### config.mk
export PLATFORM = asap7
export DESIGN_NAME = mem_arbiter
export DESIGN_NICKNAME = d
export VERILOG_FILES = /design/src/rtl/mem_pkg.sv /design/src/rtl/mem_arb_fsm.sv /design/src/rtl/mem_arbiter.sv
export SDC_FILE = /design/constraint.sdc
export NUM_CORES = 1
export LEC_CHECK = 0
export ABC_AREA = 1
export BUFFER_PORTS_ARGS = -buffer_cell BUFx2_ASAP7_75t_R
export CAP_MARGIN = 15
export CORE_ASPECT_RATIO = 1.5
export CORE_MARGIN = 1
export CORE_UTILIZATION = 43
export CORNER = WC
export DETAILED_ROUTE_END_ITERATION = 10
export PLACE_DENSITY = 0.88
export SYNTH_ARGS = -nofsm -noshare
export SYNTH_HDL_FRONTEND = slang
export SYNTH_HIERARCHICAL = 1
export SYNTH_MINIMUM_KEEP_SIZE = 0
export SYNTH_SLANG_ARGS = --single-unit
### constraint.sdc
# times in ps, capacitances in fF
create_clock -name clk -period 480 [get_ports clk]
set_input_delay 48 -clock clk [delete_from_list [all_inputs] [get_ports clk]]
set_output_delay 48 -clock clk [all_outputs]
set_load 1 [all_outputs]
### src/rtl/mem_pkg.sv
// Shared definitions for the two-port RAM arbiter: command encoding, defaults,
// owner-state encoding and the request-qualify helper.
package mem_pkg;

    localparam logic [1:0] MNONE  = 2'b00;
    localparam logic [1:0] MREAD  = 2'b01;
    localparam logic [1:0] MWRITE = 2'b11;

    localparam int DATA_W_DEF = 16;
    localparam int ADDR_W_DEF = 9;

    typedef enum logic [1:0] {
        IDLE = 2'b00,
        OWN0 = 2'b01,
        OWN1 = 2'b10
    } arb_state_t;

    // A port requests RAM only with a read/write command in the lower half of the address map.
    function automatic logic is_req(input logic [1:0] cmd, input logic addr_msb);
        return ((cmd == MREAD) || (cmd == MWRITE)) && !addr_msb;
    endfunction

endpackage

### src/rtl/mem_arb_fsm.sv
// Round-robin owner tracker with bounded burst hold; grants are combinational
// from the current owner state and the two requests.
module mem_arb_fsm
    import mem_pkg::*;
#(
    parameter int BURST_LEN = 4
) (
    input  logic clk,
    input  logic reset,
    input  logic req0,
    input  logic req1,
    output logic gnt0,
    output logic gnt1
);

    localparam logic [3:0] BURST_MAX = 4'(BURST_LEN);

    arb_state_t state_r;
    logic [3:0] burst_cnt_r;
    logic       last_r;
    logic       gnt0_s;
    logic       gnt1_s;

    // Grant decision: owner keeps the RAM until its burst is spent and the other port waits.
    always_comb begin
        gnt0_s = 1'b0;
        gnt1_s = 1'b0;
        if (reset) begin
            gnt0_s = 1'b0;
            gnt1_s = 1'b0;
        end else begin
            case (state_r)
                IDLE: begin
                    if (req0 && req1) begin
                        gnt0_s = last_r;
                        gnt1_s = !last_r;
                    end else begin
                        gnt0_s = req0;
                        gnt1_s = req1;
                    end
                end
                OWN0: begin
                    if (req0 && (!req1 || (burst_cnt_r < BURST_MAX))) begin
                        gnt0_s = 1'b1;
                    end else begin
                        gnt1_s = req1;
                    end
                end
                OWN1: begin
                    if (req1 && (!req0 || (burst_cnt_r < BURST_MAX))) begin
                        gnt1_s = 1'b1;
                    end else begin
                        gnt0_s = req0;
                    end
                end
                default: begin
                    gnt0_s = 1'b0;
                    gnt1_s = 1'b0;
                end
            endcase
        end
    end

    assign gnt0 = gnt0_s;
    assign gnt1 = gnt1_s;

    // Owner state, saturating burst count and last-owner tie breaker.
    always_ff @(posedge clk) begin
        if (reset) begin
            state_r     <= IDLE;
            burst_cnt_r <= 4'd0;
            last_r      <= 1'b1;
        end else if (gnt0_s) begin
            state_r     <= OWN0;
            last_r      <= 1'b0;
            if (state_r == OWN0) begin
                burst_cnt_r <= (burst_cnt_r >= BURST_MAX) ? BURST_MAX : burst_cnt_r + 4'd1;
            end else begin
                burst_cnt_r <= 4'd1;
            end
        end else if (gnt1_s) begin
            state_r     <= OWN1;
            last_r      <= 1'b1;
            if (state_r == OWN1) begin
                burst_cnt_r <= (burst_cnt_r >= BURST_MAX) ? BURST_MAX : burst_cnt_r + 4'd1;
            end else begin
                burst_cnt_r <= 4'd1;
            end
        end else begin
            state_r     <= IDLE;
            burst_cnt_r <= burst_cnt_r;
            last_r      <= last_r;
        end
    end

endmodule

### src/rtl/mem_arbiter.sv
// Two-port arbiter in front of the single-port data RAM.
// Optional MEM_ARB_STATS_EN adds saturating per-port grant counters.
module mem_arbiter
    import mem_pkg::*;
#(
    parameter int DATA_W    = DATA_W_DEF,
    parameter int ADDR_W    = ADDR_W_DEF,
    parameter int BURST_LEN = 4
) (
    input  logic              clk,
    input  logic              reset,
    input  logic [1:0]        p0_cmd,
    input  logic [ADDR_W-1:0] p0_addr,
    input  logic [DATA_W-1:0] p0_wdata,
    output logic              p0_ack,
    output logic [DATA_W-1:0] p0_rdata,
    output logic              p0_rvalid,
    input  logic [1:0]        p1_cmd,
    input  logic [ADDR_W-1:0] p1_addr,
    input  logic [DATA_W-1:0] p1_wdata,
    output logic              p1_ack,
    output logic [DATA_W-1:0] p1_rdata,
    output logic              p1_rvalid,
    output logic [ADDR_W-2:0] ram_addr,
    output logic              ram_write,
    output logic [DATA_W-1:0] ram_din,
    input  logic [DATA_W-1:0] ram_dout
`ifdef MEM_ARB_STATS_EN
    ,
    output logic [15:0]       p0_grants,
    output logic [15:0]       p1_grants
`endif
);

    logic req0_s, req1_s, gnt0_s, gnt1_s;
    logic rd0_r, rd1_r;

    assign req0_s = is_req(p0_cmd, p0_addr[ADDR_W-1]);
    assign req1_s = is_req(p1_cmd, p1_addr[ADDR_W-1]);

    mem_arb_fsm #(.BURST_LEN(BURST_LEN)) u_fsm (
        .clk   (clk),
        .reset (reset),
        .req0  (req0_s),
        .req1  (req1_s),
        .gnt0  (gnt0_s),
        .gnt1  (gnt1_s)
    );

    // RAM-side mux; without a grant the port 0 fields pass through with the write disabled.
    always_comb begin
        ram_addr  = p0_addr[ADDR_W-2:0];
        ram_din   = p0_wdata;
        ram_write = 1'b0;
        if (gnt1_s) begin
            ram_addr  = p1_addr[ADDR_W-2:0];
            ram_din   = p1_wdata;
            ram_write = (p1_cmd == MWRITE);
        end else if (gnt0_s) begin
            ram_write = (p0_cmd == MWRITE);
        end else begin
            ram_write = 1'b0;
        end
    end

    assign p0_ack = gnt0_s;
    assign p1_ack = gnt1_s;

    // Remember which port read so the RAM's registered output is steered back next cycle.
    always_ff @(posedge clk) begin
        if (reset) begin
            rd0_r <= 1'b0;
            rd1_r <= 1'b0;
        end else begin
            rd0_r <= gnt0_s && (p0_cmd == MREAD);
            rd1_r <= gnt1_s && (p1_cmd == MREAD);
        end
    end

    // Reset masks a return already in flight so a read acked just before reset is dropped.
    assign p0_rvalid = rd0_r && !reset;
    assign p1_rvalid = rd1_r && !reset;
    assign p0_rdata  = p0_rvalid ? ram_dout : {DATA_W{1'b0}};
    assign p1_rdata  = p1_rvalid ? ram_dout : {DATA_W{1'b0}};

`ifdef MEM_ARB_STATS_EN
    // Saturating per-port access counters.
    always_ff @(posedge clk) begin
        if (reset) begin
            p0_grants <= 16'd0;
            p1_grants <= 16'd0;
        end else begin
            if (gnt0_s && (p0_grants != 16'hFFFF)) begin
                p0_grants <= p0_grants + 16'd1;
            end
            if (gnt1_s && (p1_grants != 16'hFFFF)) begin
                p1_grants <= p1_grants + 16'd1;
            end
        end
    end
`endif

endmodule
# Yosys cells after proc, flatten, opt, wreduce, memory -nomap -nowiden
# Cells that the tools add are included.
classes:
  add_sub_neg: 1
  n_lt_le_gt_ge: 2
  n_eq_ne: 6
  mux: 25
  n_reduce_logical: 22
op_table:
  columns: ["cell", "n"]
  rows:
  - ["2-to-1 mux 16 bit", 3]
  - ["2-to-1 mux 4 bit", 5]
  - ["2-to-1 mux 1 bit", 13]
  - ["logical AND 1 bit", 9]
  - ["2-to-1 mux 8 bit", 1]
  - ["== test 2 x 1 -> 1 bit, second input constant", 3]
  - ["== test 2 bit, second input constant", 3]
  - ["zero test 1 bit", 6]
  - ["one-hot mux 1 bit (3 select lines)", 2]
  - ["adder 4 x 1 -> 4 bit, second input constant", 1]
  - [">= comparator 4 x 3 -> 1 bit, second input constant", 1]
  - ["logical OR 1 bit", 4]
  - ["less-than comparator 4 x 3 -> 1 bit, second input constant", 1]
  - ["zero test 2 bit", 1]
  - ["2-to-1 mux 2 bit", 1]
  - ["nonzero test 2 bit", 1]
  - ["OR reduction 2 bit", 1]
totals:
  ff_bits: 9
  input_bits: 72
  out_inout_bits: 61
  word_cells: 62

# Longest topological paths before layout
# Gate-level depths: netlist of run 1.
logic_depth:
  word_depth: 11
  depth_mapped: 11
  mapped_depth_nobuf: 10

# Hierarchy
# Netlist of run 1, hierarchy kept.
by_module_without_submodules:
  columns: ["module", "n_inst", "cells_per_inst", "area_per_inst_um2", "seq_area_each_um2"]
  rows:
  - ["mem_arbiter", 1, 128, 13.239, 0.583]
  - ["mem_arb_fsm", 1, 78, 8.850, 1.750]

# Worst setup path after synthesis of run 1
# No wires, ideal clock.
synth_timing:
  kind: "register -> output"
  start: "reg u_fsm.state_r[0]"
  end: "out ram_addr[6]"
  arrival_ps: 423.4
  required_ps: 432.0
  setup_slack_ps: 8.6
  stages_incl_launch_ff: 12
  n_path_buf: 3
  path_cell_list: "DFFHQNx1 -> BUFx12f -> INVx4 -> NOR2x2 -> NAND2x1 -> NAND2x1 -> OAI21x1 -> INVx1 -> BUFx6f -> BUFx6f -> NAND2x1 -> OAI21x1"
synth_between:
  elab_chain_len: 4
  elab_cells_between_ends: 6
  cone_classes: "2 x eq/ne; 3 x mux; 1 x reduce/logical"
synth_rtl:
  columns: ["element", "line", "source"]
  rows:
  - ["start: declaration", "mem_arb_fsm.sv:18", "arb_state_t state_r;"]
  - ["start signal: assignment", "mem_arb_fsm.sv:70", "state_r <= IDLE;"]
  - ["start signal: assignment", "mem_arb_fsm.sv:74", "state_r <= OWN0;"]
  - ["start signal: assignment", "mem_arb_fsm.sv:82", "state_r <= OWN1;"]
  - ["== test 2 bit, or another cell as far along", "mem_arb_fsm.sv:32", "case (state_r)"]
  - ["one-hot mux 1 bit (3 select lines) (*)", "mem_arb_fsm.sv:32", null]
  - ["2-to-1 mux 1 bit (*)", "mem_arb_fsm.sv:28", "if (reset) begin"]
  - ["named net p1_ack", "mem_arbiter.sv:21", "output logic p1_ack,"]
  - ["2-to-1 mux 8 bit (*)", "mem_arbiter.sv:55", "if (gnt1_s) begin"]
  - ["end: declaration", "mem_arbiter.sv:24", "output logic [ADDR_W-2:0] ram_addr,"]
# Mark *: on every way through the listed nets, which the timed path passes. The rest lies on a longest branch.

# Worst setup path in the final report of run 1
layout_timing:
  start: "reg u_fsm.state_r[1]"
  end: "out ram_addr[7]"
layout_between:
  elab_chain_len: 4
  elab_cells_between_ends: 6
  cone_classes: "2 x eq/ne; 3 x mux; 1 x reduce/logical"
layout_rtl:
  columns: ["element", "line"]
  rows:
  - ["== test 2 bit, or another cell as far along", "mem_arb_fsm.sv:32"]
  - ["one-hot mux 1 bit (3 select lines) (*)", "mem_arb_fsm.sv:32"]
  - ["2-to-1 mux 1 bit (*)", "mem_arb_fsm.sv:28"]
  - ["2-to-1 mux 8 bit (*)", "mem_arbiter.sv:55"]
# Every way passes the cells marked *; elsewhere a longest branch is shown, timed or not.

==> results of run 1 <==
cell usage in the layout, fill, tap and decap left out, drive strengths merged:
cell    synthesis  final
BUF            10    153
OAI21          30     30
DFFHQN          8      8
AOI21           7      7
INV            39     39
NOR3            1      1
AND3            1      1
OA21            2      2
AOI22           1      1
NOR2           18     18
NAND2          47     47
AO21            2      2
OR3             2      2
AND2           35     35
NAND3           3      3
logic make-up (layout without fill, tap and decap cells):
group,Yosys count,count (layout),synth area share [%]
compound gates,42,42,21.91
flops,8,8,10.56
simple gates,107,107,50.10
buf+inv,49,192,17.43
worst max path at each step:
stage	slack [ps]	startpoint	end
floorplan	9	u_fsm/state_r[0]$_SDFF_PP0_	ram_addr[6]
global placement	36	p0_cmd[0]	ram_write
detailed placement	26	p0_cmd[0]	ram_write
CTS	0.06	u_fsm/state_r[1]$_SDFF_PP0_	ram_din[5]
global route	-20	u_fsm/state_r[0]$_SDFF_PP0_	ram_addr[7]
finish	-2	u_fsm/state_r[1]$_SDFF_PP0_	ram_addr[7]
power by group:
| part | internal [uW] | switching [uW] | total [uW] |
|---|---|---|---|
| Sequential | 16.4 | 0.640 | 17.0 |
| Clock | 4.97 | 5.41 | 10.4 |
| Combinational | 17.5 | 16.8 | 34.8 |
| Total | 38.8 | 22.9 | 62.3 |
critical path: stages (launching register included):
cell	delay, ps
DFFHQNx1	81
BUFx6f	42
AND2x4	34
NAND2x1	20
NAND2x1	17
OAI21x1	28
INVx3	35
BUFx4f	43
NAND2x1	25
OAI21x1	19
BUFx2	32
final cells by class:
class	count	share of cell area, %
clock buffers	3	0.6443
inverters	39	5.670
multi-input cells	149	47.04
flip-flops and latches	8	6.873
well taps	64	5.498
repair buffers	150	34.28
state kept, by name, summed over array words and instances (netlist names):
signal / count
u_fsm/last_r: 1
rd0_r: 1
rd1_r: 1
u_fsm/burst_cnt_r: 3
u_fsm/state_r: 2
stage by stage:
stage / setup TNS (ps) / cell area (um^2)
3_5_place_dp: 0 / 32.41
2_1_floorplan: 0 / 22.09
4_1_cts: 0 / 33.11
5_1_grt: -403.5 / 33.94
3_3_place_gp: 0 / 32.41
6_report: -3.618 / 33.94
routing by layer:
layer | track usage [%] | wire (um)
M4 | 2.778 | 89
M6 | 0 | 0
M7 | 0 | 0
M5 | 6.113 | 62
M2 | 15.49 | 183
M3 | 18.76 | 310
repair_timing:
action,CTS,global route
pin swaps,0,1
gates resized for setup,10,7
gates cloned,0,4
endpoints found under the setup margin,25,26
setup buffers,1,4
endpoints found under the hold margin,0,0
hold buffers,0,0
==> metrics.yaml, run 1 <==
yosys:
  postSynth.asyncResetShare_pct: 0
  post_synth_main_area_contributors: "NAND2x1, OAI21x1, AND2x4"
  synth_seq_cells: 8
  synth_area_per_cell_um2: 0.1072
  synth_flop_cell: "DFFHQNx1"
  synth.top_cells.by_count: "NAND2x1, INVx1, OAI21x1"
  ys_warn_count: 33
  netlist_instances: 206
  synth_cell_type_count: 23
  ys_seq_area_share_pct: 10.56
  syn_area_um2: 22.09
  synth.net_count: 278
  yosys.area.top_type: "NAND2x1"
  area_share_of_the_largest_cell_type_after_synthesis_pct: 18.22
  synth_most_common_cell: "NAND2x1"
placement:
  placement_setup_slack_ps: 26.10
  detailedPlacementHpwl_um: 572.6
  globalplace.congestion: 0.5541
  place_inst: 401
  place.port_buffers: 132
critical_path:
  crit_path_end_kind: "primary output"
  rr_startpoint: "u_fsm/state_r[0]$_SDFF_PP0_"
  ff2ff_setup_slack_ps: 29
  worst-setup-path-type: "flop to primary output"
  worst_path_required_time_ps: 432
  timing.critical_path.fanout_max: 7
  worst-r2r-cell-count: 9
  r2r_end: "u_fsm/burst_cnt_r[2]$_SDFFE_PP0P_"
  timing.critical_path.arrival_ps: 434
  startpoint_type: "flop"
clocking:
  htree_levels: 1
  clk_pin_slew_worst_paths_ps: 25
  clock_tree_from_tritoncts: "done"
  clock-sinks: 8
  numCtsBuffers: 3
  cts_root_buf: "BUFx2"
  worstSkewPairLatency_ps: 56
  clock_tree.buffer_depth: 2
route:
  detailedRoute.firstPassIterationCount: 2
  detailedRoute.firstIterationViolations: 18
  wl_um: 646
  vias: 2193
  routedWlPerCell_um: 1.564
  route.detailed.vias_per_inst: 5.310
  remaining_drc_errors: 0
  final_antenna_net_count: 0
timing:
  layout_min_cycle_time_ps: 482.4
  fin_worst_hold_slack_ps: 11.82
  final.period_utilization_pct: 100.5
  fin_worst_setup_slack_ps: -2.359
  setup_viol_count_final: 5
  tightest_slew_ps: 155.7
  final_number_of_hold_violating_endpoints: 0
  drv_slew: 0
  unrepaired_setup_endpoints_after_global_routing: "yes"
  timing.max_slew.rel_slack_pct: 51.34
  max_freq_mhz: 2073
  finClkSkew_ps: 2.898
die:
  die_area_um2: 84.63
  dieHeight_um: 10.78
  core_area_um2: 49.92
  rows: 32
  design.portCount: 133
  start_util_pct: 44.25
  die_width_um: 7.852
min_path:
  holdPathStages: 2
  hp-start: "reset"
  min_to: "u_fsm/burst_cnt_r[1]$_SDFFE_PP0P_"
  holdCritPathClass: "primary input to flop"
final_layout:
  fillCellCount: 252
  n_antenna_cell: 0
  ff_latch_area_um2: 2.333
  syn2layout_area_growth_pct: 53.66
  multiInputGateArea_um2: 15.97
  drive_gt1_share_pct: 58.17
  nNetsFinal: 423
  count_of_placed_standard_cells_in_the_final_layout_fillers_left_out: 413
  finalCoreUtilization_pct: 67.99
power:
  cellPowerDensity_nw_per_um2: 1834
  p_total_uw: 62.26
  max-vdd-ir-drop_mv: 0.8064
  p_leak_uw: 0.5319
global_route:
  grtUsageTotal_pct: 8.845
  grt_max_degree: 24
  grt_pass1_vias: 2152
  gr-total-overflow: 0
  grt_pass1_wl_um: 939
outcome:
  run_status: "finished, violations left"
  failing_checks: "setup timing"
flow_run:
  cap_violations: 0
Note: power is estimated with default switching activity, not from simulation.
==> inputs of run 2 (changes only) <==
--- a/config.mk
+++ b/config.mk
@@ -8,7 +8,7 @@
 export ABC_AREA = 1
 export BUFFER_PORTS_ARGS = -buffer_cell BUFx2_ASAP7_75t_R
 export CAP_MARGIN = 15
-export CORE_ASPECT_RATIO = 1.5
+export CORE_ASPECT_RATIO = 0.6
 export CORE_MARGIN = 1
 export CORE_UTILIZATION = 43
 export CORNER = WC
==> run 2 against run 1 <==
  * The flow still finishes with violations (setup timing)
  * Total power is 0.62% higher
  * Clock power hardly changed
  * Utilization is 0.87 points lower
  * Fmax is 0.46% higher
  * Worst setup slack better by 2.2 ps
  * Critical path depth stayed put
  * Combinational power hardly changed
  * Critical endpoint is now ram_din[11]
==> metrics.yaml, run 2 (synthesis gave the netlist of run 1 again) <==
die:
  start_util_pct: 44.56  # was 44.25%
  rows: 20  # was 32
  die_area_um2: 84.96  # was 84.63 um^2
  design.portCount: 133  # unchanged
  dieHeight_um: 7.551  # was 10.78 um
  die_width_um: 11.25  # was 7.852 um
  core_area_um2: 49.57  # was 49.92 um^2
timing:
  fin_worst_hold_slack_ps: 12.03  # was 11.82 ps
  finClkSkew_ps: 2.687  # was 2.898 ps
  tightest_slew_ps: 161.4  # was 155.7 ps
  layout_min_cycle_time_ps: 480.1  # was 482.4 ps
  unrepaired_setup_endpoints_after_global_routing: "yes"  # unchanged
  max_freq_mhz: 2083  # was 2073 MHz
  fin_worst_setup_slack_ps: -0.1311  # was -2.359 ps
  final.period_utilization_pct: 100.0  # was 100.5%
  drv_slew: 0  # unchanged
  final_number_of_hold_violating_endpoints: 0  # unchanged
  timing.max_slew.rel_slack_pct: 49.55  # was 51.34%
  setup_viol_count_final: 1  # was 5
final_layout:
  nNetsFinal: 422  # was 423
  registers.top_by_ff_count: "u_fsm/burst_cnt_r"  # unchanged
  reg_top3: "u_fsm/burst_cnt_r: 3 flops, u_fsm/state_r: 2 flops"  # unchanged
  syn2layout_area_growth_pct: 50.63  # was 53.66%
  stdcell_area_um2: 33.27  # was 33.94 um^2
  n_antenna_cell: 0  # unchanged
  largest_register_ff_count: 3  # unchanged
  layout.cells.most_common: "BUFx2"  # unchanged
  finalCoreUtilization_pct: 67.12  # was 67.99%
  fillCellCount: 276  # was 252
  drive_gt1_share_pct: 58.33  # was 58.17%
  most-common-layout-cells: "BUFx2, NAND2x1, INVx1"  # unchanged
min_path:
  min_to: "u_fsm/burst_cnt_r[1]$_SDFFE_PP0P_"  # unchanged
  holdCritPathClass: "primary input to flop"  # unchanged
  hp-start: "reset"  # unchanged
  holdPathStages: 2  # unchanged
placement:
  globalplace.congestion: 0.5867  # was 0.5541
  detailedPlacementHpwl_um: 537.6  # was 572.6 um
  place.port_buffers: 132  # unchanged
  placed_cell_area_um2: 31.64  # was 32.41 um^2
outcome:
  run_status: "finished, violations left"  # unchanged
  failing_checks: "setup timing"  # unchanged
critical_path:
  timing.critical_path.fanout_max: 16  # was 7
  worst-setup-path-type: "flop to primary output"  # unchanged
  ff2ff_setup_slack_ps: 63  # was 29 ps
  r2r_end: "u_fsm/burst_cnt_r[2]$_SDFFE_PP0P_"  # unchanged
  timing.critical_path.arrival_ps: 432  # was 434 ps
  worst_path_required_time_ps: 432  # about the same
  worst-r2r-cell-count: 8  # was 9
  crit_path_end_kind: "primary output"  # unchanged
  startpoint_type: "flop"  # unchanged
  rr_startpoint: "u_fsm/state_r[0]$_SDFF_PP0_"  # unchanged
route:
  routedWlPerCell_um: 1.606  # was 1.564 um
  final_antenna_net_count: 0  # unchanged
  route.detailed.vias_per_inst: 5.629  # was 5.310
  vias: 2184  # was 2193
  detailedRoute.firstPassIterationCount: 3  # was 2
  remaining_drc_errors: 0  # unchanged
  detailedRoute.firstIterationViolations: 32  # was 18
  wl_um: 623  # was 646 um
global_route:
  gr-total-overflow: 0  # unchanged
  grt_pass1_vias: 2192  # was 2152
  grt_max_degree: 18  # was 24
  grt_pass1_wl_um: 962  # was 939 um
  grtUsageTotal_pct: 8.654  # was 8.845%
power:
  p_total_uw: 62.64  # was 62.26 uW
  max-vdd-ir-drop_mv: 0.8390  # was 0.8064 mV
  p_leak_uw: 0.5319  # about the same
  cellPowerDensity_nw_per_um2: 1883  # was 1834 nW/um^2
clocking:
  htree_levels: 1  # unchanged
  clk_pin_slew_worst_paths_ps: 26  # was 25 ps
  numCtsBuffers: 3  # unchanged
  clock_tree_from_tritoncts: "done"  # unchanged
  clock-sinks: 8  # unchanged
  worstSkewPairLatency_ps: 56  # about the same
  cts_root_buf: "BUFx2"  # unchanged
  clock_tree.buffer_depth: 2  # unchanged
flow_run:
  cap_violations: 0  # unchanged
## run 2: cell type report
type                            count  area (um^2)  area share [%]
Multi-Input combinational cell    149        16.02           48.16
Timing Repair Buffer              149        11.61           34.88
Sequential cell                     8        2.333           7.011
Inverter                           39        1.925           5.784
Tap cell                           40        1.166           3.506
Clock buffer                        3       0.2187          0.6573
## run 2: through the flow
stage,setup WS [ps],setup TNS [ps],instances
after CTS,-2.767,-13.89,383
after global placement,36.02,0,376
final,-0.1311,-0.1311,388
after floorplan,8.574,0,206
after detailed placement,28.71,0,376
after global routing,-19.76,-292.5,388
## run 2: metal layers
metal | routed length, um | part of all wire, % | global-route usage, % | up-vias
M1 | - | - | - | 903
M2 | 195 | 31 | 17.25 | 1030
M3 | 245 | 39 | 14.19 | 178
M4 | 118 | 19 | 6.561 | 73
M5 | 64 | 10 | 5.355 | 0
M6 | 0 | 0 | 0 | 0
M7 | 0 | 0 | 0 | -
## run 2: report_power, final
group / total, uW / switching [uW] / internal [uW] / leakage [uW]
registers: 17.0 / 0.649 / 16.4 / 0.0216
clock network: 10.6 / 5.63 / 4.98 / 0.00283
logic: 35.0 / 16.8 / 17.6 / 0.508
## run 2: timing repair
item                       4_1_cts  5_1_grt
gates cloned                     2        1
hold buffers                     0        0
gates resized for setup         10        6
setup buffers                    2        5
pin swaps                        1        0
setup endpoints to repair       25       25
## run 2: critical path, stage by stage, from the launching register on
cell      delay, ps
DFFHQNx1         81
BUFx6f           41
INVx8            15
AO21x1           37
NOR2x1           23
OAI21x1          21
INVx3            31
BUFx16f          43
NAND2x1          27
OAI21x1          19
BUFx2            32
## run 2: how the worst max path moves through the flow
stage | start | to | slack, ps
final | u_fsm/state_r[1]$_SDFF_PP0_ | ram_din[11] | -0.1
after global routing | u_fsm/state_r[1]$_SDFF_PP0_ | ram_din[11] | -20
after CTS | u_fsm/state_r[0]$_SDFF_PP0_ | ram_write | -3
after detailed placement | p0_cmd[0] | ram_write | 29
after global placement | p0_cmd[0] | ram_write | 36
after floorplan | u_fsm/state_r[0]$_SDFF_PP0_ | ram_addr[6] | 9
==> inputs of run 3 (changes only) <==
--- a/config.mk
+++ b/config.mk
@@ -8,12 +8,14 @@
 export ABC_AREA = 1
 export BUFFER_PORTS_ARGS = -buffer_cell BUFx2_ASAP7_75t_R
 export CAP_MARGIN = 15
+export CELL_PAD_IN_SITES_DETAIL_PLACEMENT = 1
+export CELL_PAD_IN_SITES_GLOBAL_PLACEMENT = 2
 export CORE_ASPECT_RATIO = 0.6
 export CORE_MARGIN = 1
-export CORE_UTILIZATION = 43
+export CORE_UTILIZATION = 22
 export CORNER = WC
 export DETAILED_ROUTE_END_ITERATION = 10
-export PLACE_DENSITY = 0.88
+export PLACE_DENSITY = 0.86
 export SYNTH_ARGS = -nofsm -noshare
 export SYNTH_HDL_FRONTEND = slang
 export SYNTH_HIERARCHICAL = 1
==> run 3 against run 2 <==
  * The flow still finishes with violations (setup timing)
  * Routed wire length rose by 13%
  * Cell area rose by 5.6%
  * Worst setup slack got worse by 17 ps
  * Via count fell by 0.41%
  * Utilization fell by 31 points
  * Total power rose by 10%
  * Register-to-register slack improved by 2 ps
  * Fmax fell by 3.5%
  * Die area rose by 72%
  * Critical path type unchanged
  * Clock-buffer cell count did not move
==> metrics.yaml, run 3 (synthesis gave the netlist of run 1 again) <==
outcome:
  run_status: "finished, violations left"  # unchanged
  failing_checks: "setup timing"  # unchanged
clocking:
  clock-sinks: 8  # unchanged
  clock_tree_from_tritoncts: "done"  # unchanged
  clock_tree.buffer_depth: 2  # unchanged
  post_cts_hold_fix_bufs: 0  # unchanged
  htree_levels: 1  # unchanged
  cts_root_buf: "BUFx4"  # was BUFx2
  numCtsBuffers: 3  # unchanged
  worstSkewPairLatency_ps: 67  # was 56 ps
  clk_pin_slew_worst_paths_ps: 21  # was 26 ps
critical_path:
  critical_path.slowest_cell: "DFFHQNx1"  # unchanged
  startpoint_type: "flop"  # unchanged
  worstSetupStartpoint: "u_fsm/state_r[1]$_SDFF_PP0_"  # unchanged
  critical_path.n_buffers_inverters: 5  # unchanged
  crit_path_end_kind: "primary output"  # unchanged
  cells_along_the_critical_path: "BUFx6f -> INVx8 -> AO21x1 -> NOR2x1 -> OAI21x1 -> INVx3 -> BUFx6f -> NAND2x1 -> OAI21x1 -> BUFx2"  # was BUFx6f -> INVx8 -> AO21x1 -> NOR2x1 -> OAI21x1 -> INVx3 -> BUFx16f -> NAND2x1 -> OAI21x1 -> BUFx2
  timing.critical_path.arrival_ps: 450  # was 432 ps
  path_delay_family: "buffers and inverters"  # unchanged
  worst-setup-path-type: "flop to primary output"  # unchanged
  worst_path_required_time_ps: 432  # about the same
  critical-path-max-stage-delay_ps: 80  # was 81 ps
  rr_startpoint: "u_fsm/state_r[0]$_SDFF_PP0_"  # unchanged
  timing.critical_path.fanout_max: 11  # was 16
route:
  detailedRoute.firstIterationViolations: 26  # was 32
  wl_um: 702  # was 623 um
  vias: 2175  # was 2184
  remaining_drc_errors: 0  # unchanged
  routedWlPerCell_um: 1.725  # was 1.606 um
  route.detailed.vias_per_inst: 5.344  # was 5.629
  detailedRoute.firstPassIterationCount: 2  # was 3
  final_antenna_net_count: 0  # unchanged
final_layout:
  ff_latch_area_um2: 2.333  # unchanged
  fillCellCount: 666  # was 276
  most-common-layout-cells: "BUFx2, INVx1, OAI21x1"  # was BUFx2, NAND2x1, INVx1
  layout.cells.most_common: "BUFx2"  # unchanged
  drive_gt1_share_pct: 62.68  # was 58.33%
  finalCoreUtilization_pct: 36.00  # was 67.12%
  n_antenna_cell: 0  # unchanged
  largest_register_ff_count: 3  # unchanged
  nNetsFinal: 425  # was 422
  multiInputGateArea_um2: 16.90  # was 16.02 um^2
  reg_top3: "u_fsm/burst_cnt_r: 3 flops, u_fsm/state_r: 2 flops"  # unchanged
  syn2layout_area_growth_pct: 59.01  # was 50.63%
  registers.top_by_ff_count: "u_fsm/burst_cnt_r"  # unchanged
die:
  die_width_um: 14.94  # was 11.25 um
  dieHeight_um: 9.761  # was 7.551 um
  rows: 28  # was 20
  core_area_um2: 97.57  # was 49.57 um^2
  start_util_pct: 22.64  # was 44.56%
  die_area_um2: 145.8  # was 84.96 um^2
  design.portCount: 133  # unchanged
timing:
  unrepaired_setup_endpoints_after_global_routing: "yes"  # unchanged
  drv_slew: 0  # unchanged
  timing.max_slew.rel_slack_pct: 49.42  # was 49.55%
  finClkSkew_ps: 1.522  # was 2.687 ps
  fin_worst_setup_slack_ps: -17.51  # was -0.1311 ps
  final.setup.tns_ps: -186.8  # was -0.1311 ps
  final.period_utilization_pct: 103.6  # was 100.0%
  setup_viol_count_final: 22  # was 1
  tightest_slew_ps: 161.8  # was 161.4 ps
  layout_min_cycle_time_ps: 497.5  # was 480.1 ps
  max_freq_mhz: 2010  # was 2083 MHz
  final_number_of_hold_violating_endpoints: 0  # unchanged
placement:
  placement_setup_slack_ps: 31.23  # was 28.71 ps
  globalplace.congestion: 0.5391  # was 0.5867
  detailedPlacementHpwl_um: 623  # was 537.6 um
  place.port_buffers: 132  # unchanged
global_route:
  grtUsageTotal_pct: 5.873  # was 8.654%
  gr-total-overflow: 0  # unchanged
  grt_max_degree: 18  # unchanged
  grt_pass1_wl_mm: 1.122  # was 962 um
  grt_pass1_vias: 2301  # was 2192
min_path:
  holdCritPathClass: "primary input to flop"  # unchanged
  hp-start: "p0_cmd[1]"  # was reset
power:
  max-vdd-ir-drop_mv: 0.7493  # was 0.8390 mV
  p_total_uw: 69.15  # was 62.64 uW
  p_leak_uw: 0.5579  # was 0.5319 uW
  cellPowerDensity_nw_per_um2: 1969  # was 1883 nW/um^2
flow_run:
  cap_violations: 0  # unchanged
[run 3: changes by cell type in the layout (fill, tap and decap cells not counted), moves of 2 or more]
| cell | change |
|---|---|
| NAND2x1 | -15 |
| BUFx4 | +3 |
| BUFx3 | +13 |
| BUFx2 | -13 |
| BUFx12f | +2 |
| NAND2x2 | +15 |
[run 3: final cells by class]
type / count / share of cell area [%]
clock buffer: 3 / 0.8717
inverter: 39 / 5.438
multi-input combinational: 149 / 48.11
sequential: 8 / 6.642
tap: 56 / 4.649
timing repair buffer: 152 / 34.29
[run 3: metal layers]
layer / up-vias / global-route usage [%] / routed length, um
M4: 51 / 4.013 / 109
M7: - / 0 / 0
M6: 0 / 0 / 0
M5: 0 / 2.390 / 44
M2: 1046 / 12.11 / 259
M1: 909 / - / -
M3: 169 / 10.40 / 289
[run 3: repair_timing]
item / in CTS / in global routing
setup buffers: 7 / 1
setup endpoints to repair: 25 / 26
cloned: 1 / 0
gates resized for setup: 42 / 1
pin swaps: 11 / 0
[run 3: metrics by stage]
stage                     area (um^2)  hold WS, ps  cells
after floorplan                 22.09        39.32    206
after global placement          32.32        80.66    395
after detailed placement        32.32        80.30    395
after CTS                       35.02        6.589    406
after global routing            35.12        8.003    407
final                           35.12        7.285    407
[run 3: report_power, final]
part,total (uW),switching (uW),internal [uW],leakage [uW]
Clock,14.7,5.90,8.75,0.00495
Sequential,17.1,0.651,16.4,0.0216
Combinational,37.4,18.2,18.7,0.531
Total,69.2,24.8,43.8,0.558
[run 3: worst register-to-register path, stage by stage, from the launching register on]
cell and delay (ps):
DFFHQNx1 103, BUFx2 60, NOR2x2 32, NAND2x1 23, NAND2x1 17, OAI21x1 78, NOR2x1 46, OAI21x1 30
AOI21x1 20
[run 3: path summary, 6_finish.rpt]
path                                       end  slack, ps  cells after the start
max                                ram_addr[1]        -18                     10
min                           rd0_r$_SDFF_PP0_          7                      2
min reg2reg  u_fsm/burst_cnt_r[0]$_SDFFE_PP0P_        109                      2
max reg2reg  u_fsm/burst_cnt_r[2]$_SDFFE_PP0P_         65                      8
